## config.mk

```make
export PLATFORM = asap7
export DESIGN_NAME = uart_rx
export DESIGN_NICKNAME = d
export VERILOG_FILES = /design/src/rtl/uart_rx_pkg.sv /design/src/rtl/uart_rx_bit_timer.sv /design/src/rtl/uart_rx.sv
export SDC_FILE = /design/constraint.sdc
export NUM_CORES = 1
export LEC_CHECK = 0
export BUFFER_PORTS_ARGS = -buffer_cell BUFx4_ASAP7_75t_R
export CAP_MARGIN = 20
export CORE_MARGIN = 1.5
export CORE_UTILIZATION = 64
export CORNER = TC
export CTS_CLUSTER_DIAMETER = 15
export DETAILED_ROUTE_END_ITERATION = 16
export PLACE_DENSITY = 0.86
export SLEW_MARGIN = 20
export SYNTH_ARGS = -nofsm -noshare
export SYNTH_HDL_FRONTEND = slang
export SYNTH_SLANG_ARGS = --single-unit
```

## constraint.sdc

```tcl
# times in ps, capacitances in fF
create_clock -name clk -period 960 [get_ports clk]
set_clock_uncertainty 5 [all_clocks]
set_input_delay 144 -clock clk [delete_from_list [all_inputs] [get_ports clk]]
set_output_delay 144 -clock clk [all_outputs]
set_load 1 [all_outputs]
```

## src/rtl/uart_rx_pkg.sv

```systemverilog
// uart_rx_pkg: constants and state codes shared by the UART receiver and transmitter.
//   DATA_BITS         - data bits per frame (sent LSB first)
//   PARITY_EVEN       - 1: parity bit is XOR of the data bits
//   BIT_CLKS_DEFAULT  - clk cycles per bit; short value for simulation builds
//   uart_state_e      - FSM state codes, also exported on the debug port
package uart_rx_pkg;

    localparam int unsigned DATA_BITS   = 8;
    localparam logic        PARITY_EVEN = 1'b1;

`ifdef RISCV_SIM_ONLY
    localparam int unsigned BIT_CLKS_DEFAULT = 10;
`else
    localparam int unsigned BIT_CLKS_DEFAULT = 5210;  // 9600 baud at 50 MHz
`endif

    typedef enum logic [2:0] {
        StIdle   = 3'd0,
        StStart  = 3'd1,
        StData   = 3'd2,
        StParity = 3'd3,
        StStop   = 3'd4
    } uart_state_e;

endpackage

```

## src/rtl/uart_rx_bit_timer.sv

```systemverilog
// uart_rx_bit_timer: free-running bit-period counter, restarted by i_clr.
//   clk, n_rst - clock and asynchronous active-low reset
//   i_clr      - restart the count at 0 on the next edge
//   o_tick     - count is at the last cycle of a bit period
//   o_half     - count is at the last cycle of a half bit period
module uart_rx_bit_timer #(
    parameter int unsigned BIT_CLKS  = 10,
    parameter int unsigned HALF_CLKS = BIT_CLKS / 2
) (
    input  logic clk,
    input  logic n_rst,
    input  logic i_clr,
    output logic o_tick,
    output logic o_half
);

    localparam int unsigned CntW = (BIT_CLKS > 1) ? $clog2(BIT_CLKS) : 1;

    logic [CntW-1:0] r_cnt;

    always_ff @(posedge clk or negedge n_rst) begin
        if (!n_rst) begin
            r_cnt <= '0;
        end else if (i_clr || o_tick) begin
            r_cnt <= '0;
        end else begin
            r_cnt <= r_cnt + 1'b1;
        end
    end

    assign o_tick = (r_cnt == CntW'(BIT_CLKS - 1));
    assign o_half = (r_cnt == CntW'(HALF_CLKS - 1));

endmodule

```

## src/rtl/uart_rx.sv

```systemverilog
// uart_rx: UART receiver for 11-bit frames (start, 8 data LSB first, even parity, stop).
//   clk, n_rst     - clock and asynchronous active-low reset
//   rx             - asynchronous serial input, idles high
//   clr_rx_flag    - clears rx_flag and overrun_error
//   rx_data        - last received byte
//   rx_valid       - one-cycle strobe on frame completion
//   rx_flag        - sticky byte-available flag
//   parity_error   - parity mismatch on the last frame
//   framing_error  - stop bit was 0 on the last frame
//   overrun_error  - sticky: frame completed while rx_flag was still set
//   rx_state       - current FSM state (debug)
import uart_rx_pkg::*;

module uart_rx #(
    parameter int unsigned BIT_CLKS  = BIT_CLKS_DEFAULT,
    parameter int unsigned HALF_CLKS = BIT_CLKS / 2
) (
    input  logic                 clk,
    input  logic                 n_rst,
    input  logic                 rx,
    input  logic                 clr_rx_flag,
    output logic [DATA_BITS-1:0] rx_data,
    output logic                 rx_valid,
    output logic                 rx_flag,
    output logic                 parity_error,
    output logic                 framing_error,
    output logic                 overrun_error,
    output logic [2:0]           rx_state
);

    localparam int unsigned BcntW = $clog2(DATA_BITS);

    logic                 r_sync1, r_rx_s, r_rx_s_d;
    uart_state_e          r_state, w_state_d;
    logic [DATA_BITS-1:0] r_shift, w_shift_d;
    logic [BcntW-1:0]     r_bcnt, w_bcnt_d;
    logic                 r_par, w_par_d;
    logic                 w_done;
    logic                 w_tick, w_half, w_tmr_clr;

    logic [DATA_BITS-1:0] r_data;
    logic                 r_valid, r_flag, r_perr, r_ferr, r_ovr;

    // Timer restarts on every state change so each state measures from its own entry.
    assign w_tmr_clr = (w_state_d != r_state);

    uart_rx_bit_timer #(
        .BIT_CLKS  (BIT_CLKS),
        .HALF_CLKS (HALF_CLKS)
    ) u_bit_timer (
        .clk    (clk),
        .n_rst  (n_rst),
        .i_clr  (w_tmr_clr),
        .o_tick (w_tick),
        .o_half (w_half)
    );

    always_comb begin
        w_state_d = r_state;
        w_shift_d = r_shift;
        w_bcnt_d  = r_bcnt;
        w_par_d   = r_par;
        w_done    = 1'b0;
        case (r_state)
            StIdle: begin
                // Falling edge only; a line stuck low never starts a frame.
                if (r_rx_s_d && !r_rx_s) w_state_d = StStart;
            end
            StStart: begin
                if (w_half) w_state_d = r_rx_s ? StIdle : StData;
            end
            StData: begin
                if (w_tick) begin
                    w_shift_d = {r_rx_s, r_shift[DATA_BITS-1:1]};
                    if (r_bcnt == BcntW'(DATA_BITS - 1)) begin
                        w_bcnt_d  = '0;
                        w_state_d = StParity;
                    end else begin
                        w_bcnt_d = r_bcnt + 1'b1;
                    end
                end
            end
            StParity: begin
                if (w_tick) begin
                    w_par_d   = r_rx_s;
                    w_state_d = StStop;
                end
            end
            StStop: begin
                if (w_tick) begin
                    w_done    = 1'b1;
                    w_state_d = StIdle;
                end
            end
            default: w_state_d = StIdle;
        endcase
    end

    always_ff @(posedge clk or negedge n_rst) begin
        if (!n_rst) begin
            r_sync1  <= 1'b1;
            r_rx_s   <= 1'b1;
            r_rx_s_d <= 1'b1;
            r_state  <= StIdle;
            r_shift  <= '0;
            r_bcnt   <= '0;
            r_par    <= 1'b0;
            r_data   <= '0;
            r_valid  <= 1'b0;
            r_flag   <= 1'b0;
            r_perr   <= 1'b0;
            r_ferr   <= 1'b0;
            r_ovr    <= 1'b0;
        end else begin
            r_sync1  <= rx;
            r_rx_s   <= r_sync1;
            r_rx_s_d <= r_rx_s;
            r_state  <= w_state_d;
            r_shift  <= w_shift_d;
            r_bcnt   <= w_bcnt_d;
            r_par    <= w_par_d;
            r_valid  <= w_done;
            if (w_done) begin
                r_data <= r_shift;
                r_perr <= r_par ^ (^r_shift) ^ ~PARITY_EVEN;
                r_ferr <= ~r_rx_s;
            end
            // Completion wins over a simultaneous clear.
            if (w_done)           r_flag <= 1'b1;
            else if (clr_rx_flag) r_flag <= 1'b0;
            if (w_done && r_flag) r_ovr <= 1'b1;
            else if (clr_rx_flag) r_ovr <= 1'b0;
        end
    end

    assign rx_data       = r_data;
    assign rx_valid      = r_valid;
    assign rx_flag       = r_flag;
    assign parity_error  = r_perr;
    assign framing_error = r_ferr;
    assign overrun_error = r_ovr;
    assign rx_state      = r_state;

endmodule

```

; Word-level counts from Yosys, hierarchy flattened
; Cells that the tools add are included.
[totals]
register_bits = 44
inputBits = 4
output_inout_bits = 16
elab_cells = 51
[classes]
n_addsub = 2
n_eq_ne = 8
mux = 15
n_bitwise = 2
n_reduce_logical = 10
[ops]
columns = cell, count
row1 = two-way mux 3 bit, 7
row2 = one-hot mux 3 bit (5 select lines), 1
row3 = "adder 13 x 1 -> 13 bit, second input constant", 1
row4 = "== test 13 x 12 -> 1 bit, second input constant", 1
row5 = "== test 13 bit, second input constant", 1
row6 = two-way mux 13 bit, 1
row7 = XOR reduction 8 bit, 1
row8 = "== test 3 x 2 -> 1 bit, second input constant", 2
row9 = "== test 3 bit, second input constant", 2
row10 = two-way mux 1 bit, 5
row11 = AND reduction 2 bit, 2
row12 = nonzero test 2 bit, 2
row13 = "adder 3 x 1 -> 3 bit, second input constant", 1
row14 = "== test 3 x 1 -> 1 bit, second input constant", 1
row15 = zero test 3 bit, 1
row16 = != test 3 bit, 1
row17 = logical AND 1 bit, 2
row18 = two-way mux 2 bit, 1
row19 = zero test 1 bit, 1
row20 = logical OR 1 bit, 1
row21 = NOT 1 bit, 1
row22 = bitwise XOR 1 bit, 1

; Logic depth before layout (Yosys ltp)
; Gate-level depths: netlist of the first run.
[logic_depth]
depth_word = 7
depth_mapped = 8
ltp_nobuf = 6

; Cells and area by module
; From an unflattened synthesis of the first run, not the netlist that was laid out.
[hier_totals]
hier_cells = 202
area_unflattened_um2 = 32.091
[by_module_without_submodules]
columns = module, instances, cells_per_inst, area_each_um2, seq_area_each_um2
row1 = uart_rx, 1, 134, 21.928, 11.751
row2 = uart_rx_bit_timer, 1, 68, 10.162, 4.928

; Worst setup path before layout of the first run
; OpenSTA, ideal clock, no wires.
[synth_timing]
path_kind = register to register
from = register u_bit_timer.r_cnt[0]
to = register u_bit_timer.r_cnt[12]
setup_ps = 8.5
arrival_time_ps = 318.1
required_ps = 946.5
slack_ps = 628.3
path_stages_with_launch = 8
n_path_buf = 1
synth_period_minus_slack_ps = 331.7
cell_sequence = DFFASRHQNx1 -> BUFx4f -> OR4x1 -> OR5x1 -> OR4x1 -> OR2x2 -> XNOR2x1 -> OA211x2
[synth_between]
elab_chain_len = 6
elab_cells_between_ends = 11
classes_between = 1 x add/sub / 3 x eq/ne / 6 x mux / 1 x reduce/logical
[synth_rtl]
columns = item, line_no
row1 = "start, declared", uart_rx_bit_timer.sv:19  ; logic [CntW-1:0] r_cnt;
row2 = "start signal, assigned", uart_rx_bit_timer.sv:27  ; r_cnt <= r_cnt + 1'b1;
row3 = == test 13 bit / == test 13 x 12 -> 1 bit (equally long branches), "uart_rx_bit_timer.sv:31, uart_rx_bit_timer.sv:32"
row4 = "two-way mux 3 bit, on equally long branches", -
row5 = one-hot mux 3 bit (5 select lines), uart_rx.sv:64  ; case (r_state)
row6 = != test 3 bit, uart_rx.sv:45  ; assign w_tmr_clr = (w_state_d != r_state);
row7 = logical OR 1 bit, uart_rx_bit_timer.sv:24  ; end else if (i_clr || o_tick) begin
row8 = two-way mux 13 bit (*), uart_rx_bit_timer.sv:24
; Mark *: on every way between the ends. The rest lies on a longest branch, timed or not.
; A chain may end at the register's enable or synchronous reset.

; Final worst setup path of the first run
[layout_timing]
from = register r_state[0], in the netlist rx_state[0]
to = output rx_state[0]
[layout_lines]
columns = item, line_no
row1 = "start, declared", uart_rx.sv:34  ; uart_state_e r_state, w_state_d;
row2 = "start signal, assigned", uart_rx.sv:104  ; r_state <= StIdle;
row3 = "start signal, assigned", uart_rx.sv:118  ; r_state <= w_state_d;
row4 = "end, declared", uart_rx.sv:28  ; output logic [2:0] rx_state
; No word-level cell between the ends.

==> impl_metrics.csv, run 1 <==
group,metric,value,unit
cts,clock_sinks,44,
finish,area_growth,16.50,%
global_routing,track_usage,0.06491,
floorplanning,die_area,103.4,um2
pwr,p_leak,29.66,nW
cts,clock_path_buffers,2,
timing,setup_slack,573.9,ps
critical_path,cp-end-kind,"primary output",
run_status,status,"completed",
synth,netlist_area,32.88,um2
pwr,fin_total_pwr,0.00008642,W
critical_path,crit_fanout,12,
critical_path,cp_data_required_time,811,ps
finish,final_cell_mix,"DFFASRHQNx1, TIEHIx1, INVx1",
global_routing,grt_overflow,0,
timing,holdWs,40.53,ps
timing,post-route-period-util,0.4022,
flow_run,drv_cap,0,
route,drt_wl_total,514,um
route,route.m4.wl,63,um
timing,min_period,386.1,ps
critical_path,crit_arrival,237,ps
cts,cts_made_buffers,5,
placement,gp_congestion,0.5485,
cts,holdBufCountCts,0,
finish,drive_gt1_frac,0.2581,
timing,drv_slew,0,
floorplanning,die_y,10.17,um
route,drt_iter0_drc,48,
timing,fin_tns_setup,0,ps
placement,port_buffers,19,
finish,nNetsFinal,282,
route,drt-m2-wl,195,um
floorplanning,pin_count,20,
cts,clock_latency,55,ps
critical_path,critical_path_class,"reg2out",
synth,yosys_warnings,1,
cts,cts_resized,0,
synth,synth.distinct_cells,27,
timing,rsz0062_at_grt,"no",
cts,h-tree-depth,2,
cts,clk_pin_slew,40,ps
synth,syn_area_per_cell,0.1515,um2
timing,slew_headroom,0.5535,
floorplanning,initial_core_util,0.6570,
placement,post-place-ws,612.5,ps
route,via_count,2126,
global_routing,grt_max_degree,45,
critical_path,crit_path_start_kind,"register",
route,drtPass1Iterations,3,
cts,postCtsSetupRepairBufs,0,
synth,synth_top_area_share,0.5073,
route,antenna_left,0,
route,vias_per_cell,6.423,
global_routing,grt_pass1_vias,1912,
route,drc,0,
synth,syn_inst,217,
pwr,ir_worst_vdd,630.2,uV
synth,synth_seq_area_share,0.5073,
route,wl_m3,249,um
floorplanning,die-width,10.17,um
timing,hold_violations,0,
synth,synth_area_leader_cell,"DFFASRHQNx1",
timing,clock.fmax,2.590,GHz
placement,dp_hpwl,390.2,um
cts,cts_root_buffer,"BUFx2",
finish,fillers,261,
timing,setup_violations,0,
synth,synth.area.top_cells,"DFFASRHQNx1, XNOR2x2, AND3x1, INVx1, OA21x2",
pwr,power.density,2256,mW/mm2
cts,cts_tree,"done",
global_routing,grt_pass1_wl,861,um
floorplanning,num_rows,26,
hold_path,hp-class,"reg2reg",
timing,max_slew.worst_pin.slew,142.9,ps
route,wire_per_inst,1.553,um
floorplanning,core_area,50.04,um2
finish,diodes,0,
synth,synth-seq-cells,44,
worst paths after layout:
| kind | start | to | slack [ps] | cells after the start |
|---|---|---|---|---|
| max in group asynchronous | n_rst | r_rx_s_d$_DFF_PN1_ | 797 | 1 |
| min reg2reg | r_sync1$_DFF_PN1_ | r_rx_s$_DFF_PN1_ | 41 | 1 |
| max | rx_state[0]$_DFF_PN0_ | rx_state[0] | 574 | 2 |
| min in group asynchronous | n_rst | rx_data[6]$_DFFE_PN0P_ | 95 | 1 |
| max reg2reg | u_bit_timer.r_cnt[0]$_DFF_PN0_ | u_bit_timer.r_cnt[12]$_DFF_PN0_ | 609 | 6 |
| min | r_sync1$_DFF_PN1_ | r_rx_s$_DFF_PN1_ | 41 | 1 |
Yosys cell counts:
| master | n |
|---|---|
| NAND2x1 | 14 |
| NOR3x1 | 2 |
| NOR2x1 | 4 |
| XOR2x2 | 4 |
| OAI21x1 | 3 |
| INVx1 | 35 |
| OR2x2 | 2 |
| AO21x1 | 4 |
| BUFx4f | 1 |
| OAI22x1 | 1 |
| AND2x2 | 5 |
| OR4x1 | 8 |
| XNOR2x2 | 13 |
| OA21x2 | 14 |
| OR5x1 | 2 |
| DFFASRHQNx1 | 44 |
| AOI21x1 | 7 |
| NAND3x1 | 1 |
| AND4x1 | 10 |
| XNOR2x1 | 1 |
| AOI22x1 | 1 |
| AND3x1 | 19 |
| OA22x2 | 1 |
| BUFx2 | 7 |
| TIEHIx1 | 1 |
| OA211x2 | 6 |
| OR3x1 | 7 |
layer usage:
metal / track usage / share of wire
M6: 0 / 0
M7: 0 / 0
M3: 0.1259 / 0.48
M2: 0.1526 / 0.38
M5: 0.01121 / 0.012
M4: 0.02804 / 0.12
metrics by stage:
step | cell area [um2] | utilization | cells
floorplan | 34.76 | - | 260
global placement | 37.59 | 0.7512 | 323
detailed placement | 37.59 | 0.7512 | 323
CTS | 38.30 | 0.7654 | 331
global route | 38.30 | 0.7654 | 331
finish | 38.30 | 0.7654 | 331
report_power, final:
group / switching [W] / leakage, nW / internal (W)
Sequential: 0.00000415 / 6.43 / 0.0000361
Combinational: 0.00000933 / 22.4 / 0.00000896
Clock: 0.0000168 / 0.793 / 0.0000111
area by class of cell:
| type | instances | area, um2 | share of cell area |
|---|---|---|---|
| inverters | 35 | 1.531 | 0.03997 |
| repair buffers | 19 | 1.939 | 0.05063 |
| clock buffers | 7 | 0.6415 | 0.01675 |
| flip-flops and latches | 44 | 16.68 | 0.4355 |
| multi-input cells | 129 | 14.00 | 0.3654 |
| clock inverters | 1 | 0.07290 | 0.001903 |
| well taps | 52 | 1.516 | 0.03959 |
| tie cells | 44 | 1.925 | 0.05025 |
worst max-delay path, stage by stage (launching register included):
cell	delay, ps
DFFASRHQNx1	84
INVx1	55
BUFx4	44
cells by family after synthesis:
logic type,Yosys count,synth area share
XOR/XNOR,18,0.08825
AO/OA/AOI/OAI,37,0.1242
buffers and inverters,43,0.06563
flip-flops,44,0.5073
other,1,0.001330
AND/OR/NAND/NOR,74,0.2133
sequential cells by signal (all words and copies together), names as in the netlist:
name	count
parity_error	1
rx_state	3
r_rx_s	1
framing_error	1
r_shift	8
r_sync1	1
overrun_error	1
rx_data	8
rx_flag	1
r_rx_s_d	1
r_par	1
rx_valid	1
r_bcnt	3
u_bit_timer.r_cnt	13
Note: power is estimated with default switching activity, not from simulation.
==> run 2, diff against run 1 <==
--- a/config.mk
+++ b/config.mk
@@ -8,11 +8,11 @@
 export BUFFER_PORTS_ARGS = -buffer_cell BUFx4_ASAP7_75t_R
 export CAP_MARGIN = 20
 export CORE_MARGIN = 1.5
-export CORE_UTILIZATION = 64
+export CORE_UTILIZATION = 54
 export CORNER = TC
 export CTS_CLUSTER_DIAMETER = 15
 export DETAILED_ROUTE_END_ITERATION = 16
-export PLACE_DENSITY = 0.86
+export PLACE_DENSITY = 0.78
 export SLEW_MARGIN = 20
 export SYNTH_ARGS = -nofsm -noshare
 export SYNTH_HDL_FRONTEND = slang
==> constraint.sdc (replaced) <==
# times in ps, capacitances in fF
create_clock -name clk -period 350 [get_ports clk]
set_clock_uncertainty 5 [all_clocks]
set_input_delay 52.5 -clock clk [delete_from_list [all_inputs] [get_ports clk]]
set_output_delay 52.5 -clock clk [all_outputs]
set_load 1 [all_outputs]
==> run 2 against run 1 <==
  * Final cell count rose by 4.8%
  * Wire length grew 4.1%
  * Critical endpoint is now u_bit_timer.r_cnt[3]$_DFF_PN0_
  * Flip-flop and latch count unchanged
  * Via count is 1.7% higher
  * Global-route usage shrank 0.45 points
  * Worst hold slack got worse by 39 ps
==> impl_metrics.csv, run 2 (same netlist as run 1, synthesis figures left out) <==
group,metric,value,unit
finish,largest_register_ffs,13,
route,vias_per_cell,6.231,
cts,cts_root_buffer,"BUFx2",
run_status,status,"completed",
global_routing,grt_pass1_vias,1943,
timing,setup_violations,0,
timing,hold_violations,0,
route,drtPass1Iterations,2,
finish,drive_gt1_frac,0.2887,
critical_path,cp_data_required_time,382,ps
cts,clock_latency,55,ps
critical_path,crit_start,"u_bit_timer.r_cnt[5]$_DFF_PN0_",
cts,clock_sinks,44,
timing,min_period,337.2,ps
finish,stdcell_count,347,
cts,cts_made_buffers,5,
route,via_count,2162,
global_routing,track_usage,0.06044,
finish,final_cell_mix,"DFFASRHQNx1, TIEHIx1, INVx1",
timing,post-route-period-util,0.9635,
placement,port_buffers,19,
global_routing,grt_max_degree,45,
floorplanning,initial_core_util,0.5593,
hold_path,hp-class,"in2async",
timing,fin_tns_setup,0,ps
floorplanning,num_rows,28,
critical_path,critical_path_class,"reg2reg",
floorplanning,pin_count,20,
critical_path,crit_path_start_kind,"register",
floorplanning,die_area,116.7,um2
finish,regMostFlops,"u_bit_timer.r_cnt",
critical_path,cp-end-kind,"register",
floorplanning,die-width,10.80,um
cts,clock_path_buffers,2,
cts,cts_tree,"done",
cts,clk_pin_slew,38,ps
finish,final_core_util,0.6709,
route,drt_wl_total,535,um
route,antenna_left,0,
global_routing,use_m2,0.1439,
pwr,power.density,6163,mW/mm2
placement,place_inst,337,
global_routing,m3_usage,0.1144,
global_routing,grt_pass1_wl,896,um
critical_path,crit_arrival,369,ps
global_routing,grt_overflow,0,
pwr,p_leak,31.70,nW
route,drt_iter0_drc,72,
timing,rsz0062_at_grt,"no",
finish,diodes,0,
critical_path,reg2reg_from,"u_bit_timer.r_cnt[5]$_DFF_PN0_",
timing,slew_headroom,0.6041,
timing,clock.fmax,2.966,GHz
timing,max_slew.worst_pin.slew,126.7,ps
finish,area_growth,19.96,%
route,drc,0,
pwr,ir_worst_vdd,2279,uV
timing,holdWs,1.270,ps
cts,postCtsSetupRepairBufs,0,
floorplanning,core_area,58.79,um2
global_routing,grt_busiest_layer,"M2",
timing,drv_slew,0,
global_routing,use_m4,0.02268,
flow_run,drv_cap,0,
cts,h-tree-depth,2,
placement,dp_hpwl,396.3,um
placement,gp_congestion,0.5248,
floorplanning,die_y,10.80,um
critical_path,crit_fanout,7,
finish,nNetsFinal,294,
route,wire_per_inst,1.542,um
[run 2: repair_timing]
item / CTS / global route
hold buffers: 1 / 1
resized for setup: 0 / 0
endpoints found under the hold margin: 1 / 2
[run 2: final timing paths]
kind / cells past startpoint / endpoint / slack [ps]
worst max-delay path: 6 / u_bit_timer.r_cnt[3]$_DFF_PN0_ / 13
worst min-delay path: 1 / u_bit_timer.r_cnt[10]$_DFF_PN0_ / 1
worst max register to register: 6 / u_bit_timer.r_cnt[3]$_DFF_PN0_ / 13
worst min register to register: 1 / r_rx_s$_DFF_PN1_ / 41
max in group asynchronous: 1 / r_sync1$_DFF_PN1_ / 267
min in group clk: 2 / r_sync1$_DFF_PN1_ / 9
[run 2: area by class of cell]
| cell class | instances | area (um2) |
|---|---|---|
| fill | 309 | 19.35 |
| sequential | 44 | 16.68 |
| multi-input combinational | 129 | 14.00 |
| timing repair buffer | 31 | 2.960 |
| tie | 44 | 1.925 |
| tap | 56 | 1.633 |
| inverter | 35 | 1.531 |
| clock buffer | 7 | 0.6415 |
| clock inverter | 1 | 0.07290 |
[run 2: metal layers]
| metal | routed length, um | part of all wire |
|---|---|---|
| M7 | 0 | 0 |
| M6 | 0 | 0 |
| M5 | 9 | 0.017 |
| M4 | 61 | 0.11 |
| M3 | 259 | 0.48 |
| M2 | 204 | 0.38 |
[run 2: through the flow]
step                      setup WS, ps  total power (W)  instance area (um2)
after floorplan                  18.35        0.0001577                34.76
after detailed placement         20.57        0.0001681                38.58
final                            12.79        0.0002431                39.44
after CTS                        14.87        0.0002433                39.37
after global placement           26.67        0.0001676                38.58
after global routing             4.780        0.0002516                39.44
[run 2: worst max-delay path, stage by stage (launching register included)]
cell and delay, ps:
DFFASRHQNx1 78, INVx1 21, OR4x1 45, OR5x1 61, AOI22x1 28, AO21x1 43, AND4x1 37
[run 2: report_power, final]
| part | switching (W) | leakage, nW | internal [W] | total [W] |
|---|---|---|---|---|
| Clock | 0.0000470 | 0.793 | 0.0000305 | 0.0000775 |
| Sequential | 0.00000954 | 6.43 | 0.0000990 | 0.000109 |
| Combinational | 0.0000288 | 24.5 | 0.0000283 | 0.0000571 |
| Total | 0.0000854 | 31.7 | 0.000158 | 0.000243 |
==> run 3, diff against run 2 <==
--- a/config.mk
+++ b/config.mk
@@ -8,11 +8,11 @@
 export BUFFER_PORTS_ARGS = -buffer_cell BUFx4_ASAP7_75t_R
 export CAP_MARGIN = 20
 export CORE_MARGIN = 1.5
-export CORE_UTILIZATION = 54
+export CORE_UTILIZATION = 60
 export CORNER = TC
 export CTS_CLUSTER_DIAMETER = 15
 export DETAILED_ROUTE_END_ITERATION = 16
-export PLACE_DENSITY = 0.78
+export PLACE_DENSITY = 0.82
 export SLEW_MARGIN = 20
 export SYNTH_ARGS = -nofsm -noshare
 export SYNTH_HDL_FRONTEND = slang
==> constraint.sdc (replaced) <==
# times in ps, capacitances in fF
create_clock -name clk -period 380 [get_ports clk]
set_clock_uncertainty 5 [all_clocks]
set_input_delay 57 -clock clk [delete_from_list [all_inputs] [get_ports clk]]
set_output_delay 57 -clock clk [all_outputs]
set_load 1 [all_outputs]
==> run 3 against run 2 <==
  * Worst hold slack better by 3.8 ps
  * Register-to-register slack better by 24 ps
  * Non-clock buffer count is 4 lower
  * Clock power is 9.0% lower
  * Power is 8.2% lower
  * Utilization is 8.5 points higher
  * Global-route usage is 0.078 points lower
  * Critical path type unchanged
  * Largest cell class unchanged
  * Highest routed layer unchanged
==> impl_metrics.csv, run 3 (same netlist as run 1, synthesis figures left out) <==
group,metric,value,unit
run_status,status,"completed",
cts,cts_root_buffer,"BUFx2",
route,route.m4.wl,65,um
pwr,intPower,0.0001419,W
timing,clock.fmax,2.914,GHz
flow_run,drv_cap,0,
route,vias_per_cell,6.260,
floorplanning,core_area,51.55,um2
global_routing,grt_pass1_wl,853,um
critical_path,path_cells,"OR4x1 -> OR5x1 -> OR4x1 -> OR2x2 -> XNOR2x1 -> OA211x2",
floorplanning,die-width,10.40,um
pwr,seqPwrFrac,0.438,
cts,cts_made_buffers,5,
pwr,ir_worst_vdd,1572,uV
cts,clock_latency,56,ps
critical_path,worst-r2r-setup-slack,37,ps
critical_path,rr_worst_depth,6,
route,wire_per_inst,1.499,um
timing,holdWs,5.103,ps
finish,final_cell_mix,"DFFASRHQNx1, TIEHIx1, INVx1",
critical_path,cpPeakStageDelay,82,ps
global_routing,grt_pass1_vias,1803,
critical_path,reg2reg_to,"u_bit_timer.r_cnt[12]$_DFF_PN0_",
cts,clock_path_buffers,2,
critical_path,critical_path_class,"reg2reg",
placement,gp_congestion,0.5011,
critical_path,cp_data_required_time,428,ps
floorplanning,die_y,10.40,um
route,drt_wl_total,508,um
route,drt-m2-wl,193,um
cts,cts_tree,"done",
floorplanning,die_area,108.2,um2
pwr,p_comb_frac,0.246,
global_routing,grt_overflow,0,
timing,max_slew.worst_pin.slew,106.9,ps
floorplanning,pin_count,20,
route,wl_m3,241,um
pwr,power.density,5726,mW/mm2
timing,fin_tns_setup,0,ps
cts,h-tree-depth,2,
placement,port_buffers,19,
finish,regMostFlops,"u_bit_timer.r_cnt",
pwr,clkPwrFrac,0.316,
route,antenna_left,0,
finish,drive_gt1_frac,0.2787,
finish,area_growth,18.54,%
critical_path,reg2reg_from,"u_bit_timer.r_cnt[1]$_DFF_PN0_",
timing,post-route-period-util,0.9030,
finish,stdcell_count,339,
critical_path,crit_arrival,391,ps
timing,drv_slew,0,
timing,min_period,343.1,ps
finish,nNetsFinal,290,
route,drc,0,
pwr,p_leak,30.86,nW
critical_path,cp-end-kind,"register",
cts,clk_pin_slew,41,ps
route,drt_iter0_drc,60,
finish,largest_register_ffs,13,
timing,setup_violations,0,
floorplanning,num_rows,26,
global_routing,grt_max_degree,45,
critical_path,crit_fanout,5,
pwr,fin_total_pwr,0.0002232,W
finish,diodes,0,
critical_path,crit_start,"u_bit_timer.r_cnt[1]$_DFF_PN0_",
floorplanning,initial_core_util,0.6377,
critical_path,cp_common_cell,"OR4x1",
pwr,p_sw,0.00008124,W
pwr,power.switching_fraction,0.3641,
route,drtPass1Iterations,3,
global_routing,track_usage,0.05966,
timing,slew_headroom,0.6660,
critical_path,cp_top_family,"simple AND/OR/NAND/NOR gates",
route,top_layer,"M5",
critical_path,crit_buf_inv,0,
placement,place_inst,329,
route,via_count,2122,
cts,clock_sinks,44,
critical_path,crit_path_start_kind,"register",
critical_path,cp_slowest_cell,"DFFASRHQNx1",
hold_path,hp-class,"in2async",
cts,cts_resized,0,
timing,hold_violations,0,
timing,rsz0062_at_grt,"no",
placement,dp_hpwl,393,um
critical_path,path_depth,6,
## run 3: cell count changes in the layout (fill, tap and decap cells not counted), sizes merged
cell and delta:
BUF -5, INV +1
## run 3: how the worst max path moves through the flow
stage	end	slack, ps
after detailed placement	u_bit_timer.r_cnt[12]$_DFF_PN0_	47
after global routing	u_bit_timer.r_cnt[12]$_DFF_PN0_	33
after CTS	u_bit_timer.r_cnt[12]$_DFF_PN0_	39
after floorplan	u_bit_timer.r_cnt[12]$_DFF_PN0_	48
final	u_bit_timer.r_cnt[12]$_DFF_PN0_	37
after global placement	u_bit_timer.r_cnt[12]$_DFF_PN0_	50
## run 3: per-stage QoR
stage | utilization | cell area (um2) | setup slack [ps]
floorplan | - | 34.76 | 48.35
global placement | 0.7393 | 38.11 | 49.97
detailed placement | 0.7393 | 38.11 | 46.67
CTS | 0.7545 | 38.90 | 38.70
global route | 0.7559 | 38.97 | 32.78
finish | 0.7559 | 38.97 | 36.86
## run 3: power by group through the flow
| stage | clock [W] | sequential, W | combinational, W |
|---|---|---|---|
| 5_1_grt | 0.0000742 | 0.0000982 | 0.0000576 |
| 3_5_place_dp | 0 | 0.000101 | 0.0000543 |
| 3_3_place_gp | 0 | 0.000101 | 0.0000539 |
| 6_report | 0.0000705 | 0.0000976 | 0.0000550 |
| 2_1_floorplan | 0 | 0.000101 | 0.0000446 |
| 4_1_cts | 0.0000704 | 0.0000976 | 0.0000548 |
## run 3: routing by layer
layer | vias up | global-route usage
M7 | - | 0
M6 | 0 | 0
M5 | 0 | 0.01481
M4 | 10 | 0.02461
M3 | 127 | 0.1050
M2 | 1169 | 0.1496
M1 | 816 | -
## run 3: final cells by class
type                            instances  area, um2
Inverter                               35      1.531
Clock buffer                            6     0.5395
Tie cell                               44      1.925
Timing Repair Buffer                   27      2.610
Clock inverter                          2     0.1750
Tap cell                               52      1.516
Multi-Input combinational cell        129      14.00
Fill cell                             284      12.58
Sequential cell                        44      16.68
## run 3: timing repair
action | CTS | global route
hold endpoints to repair | 1 | 1
hold buffers | 1 | 1
endpoints found under the setup margin | 0 | 0
setup buffers | 0 | 0
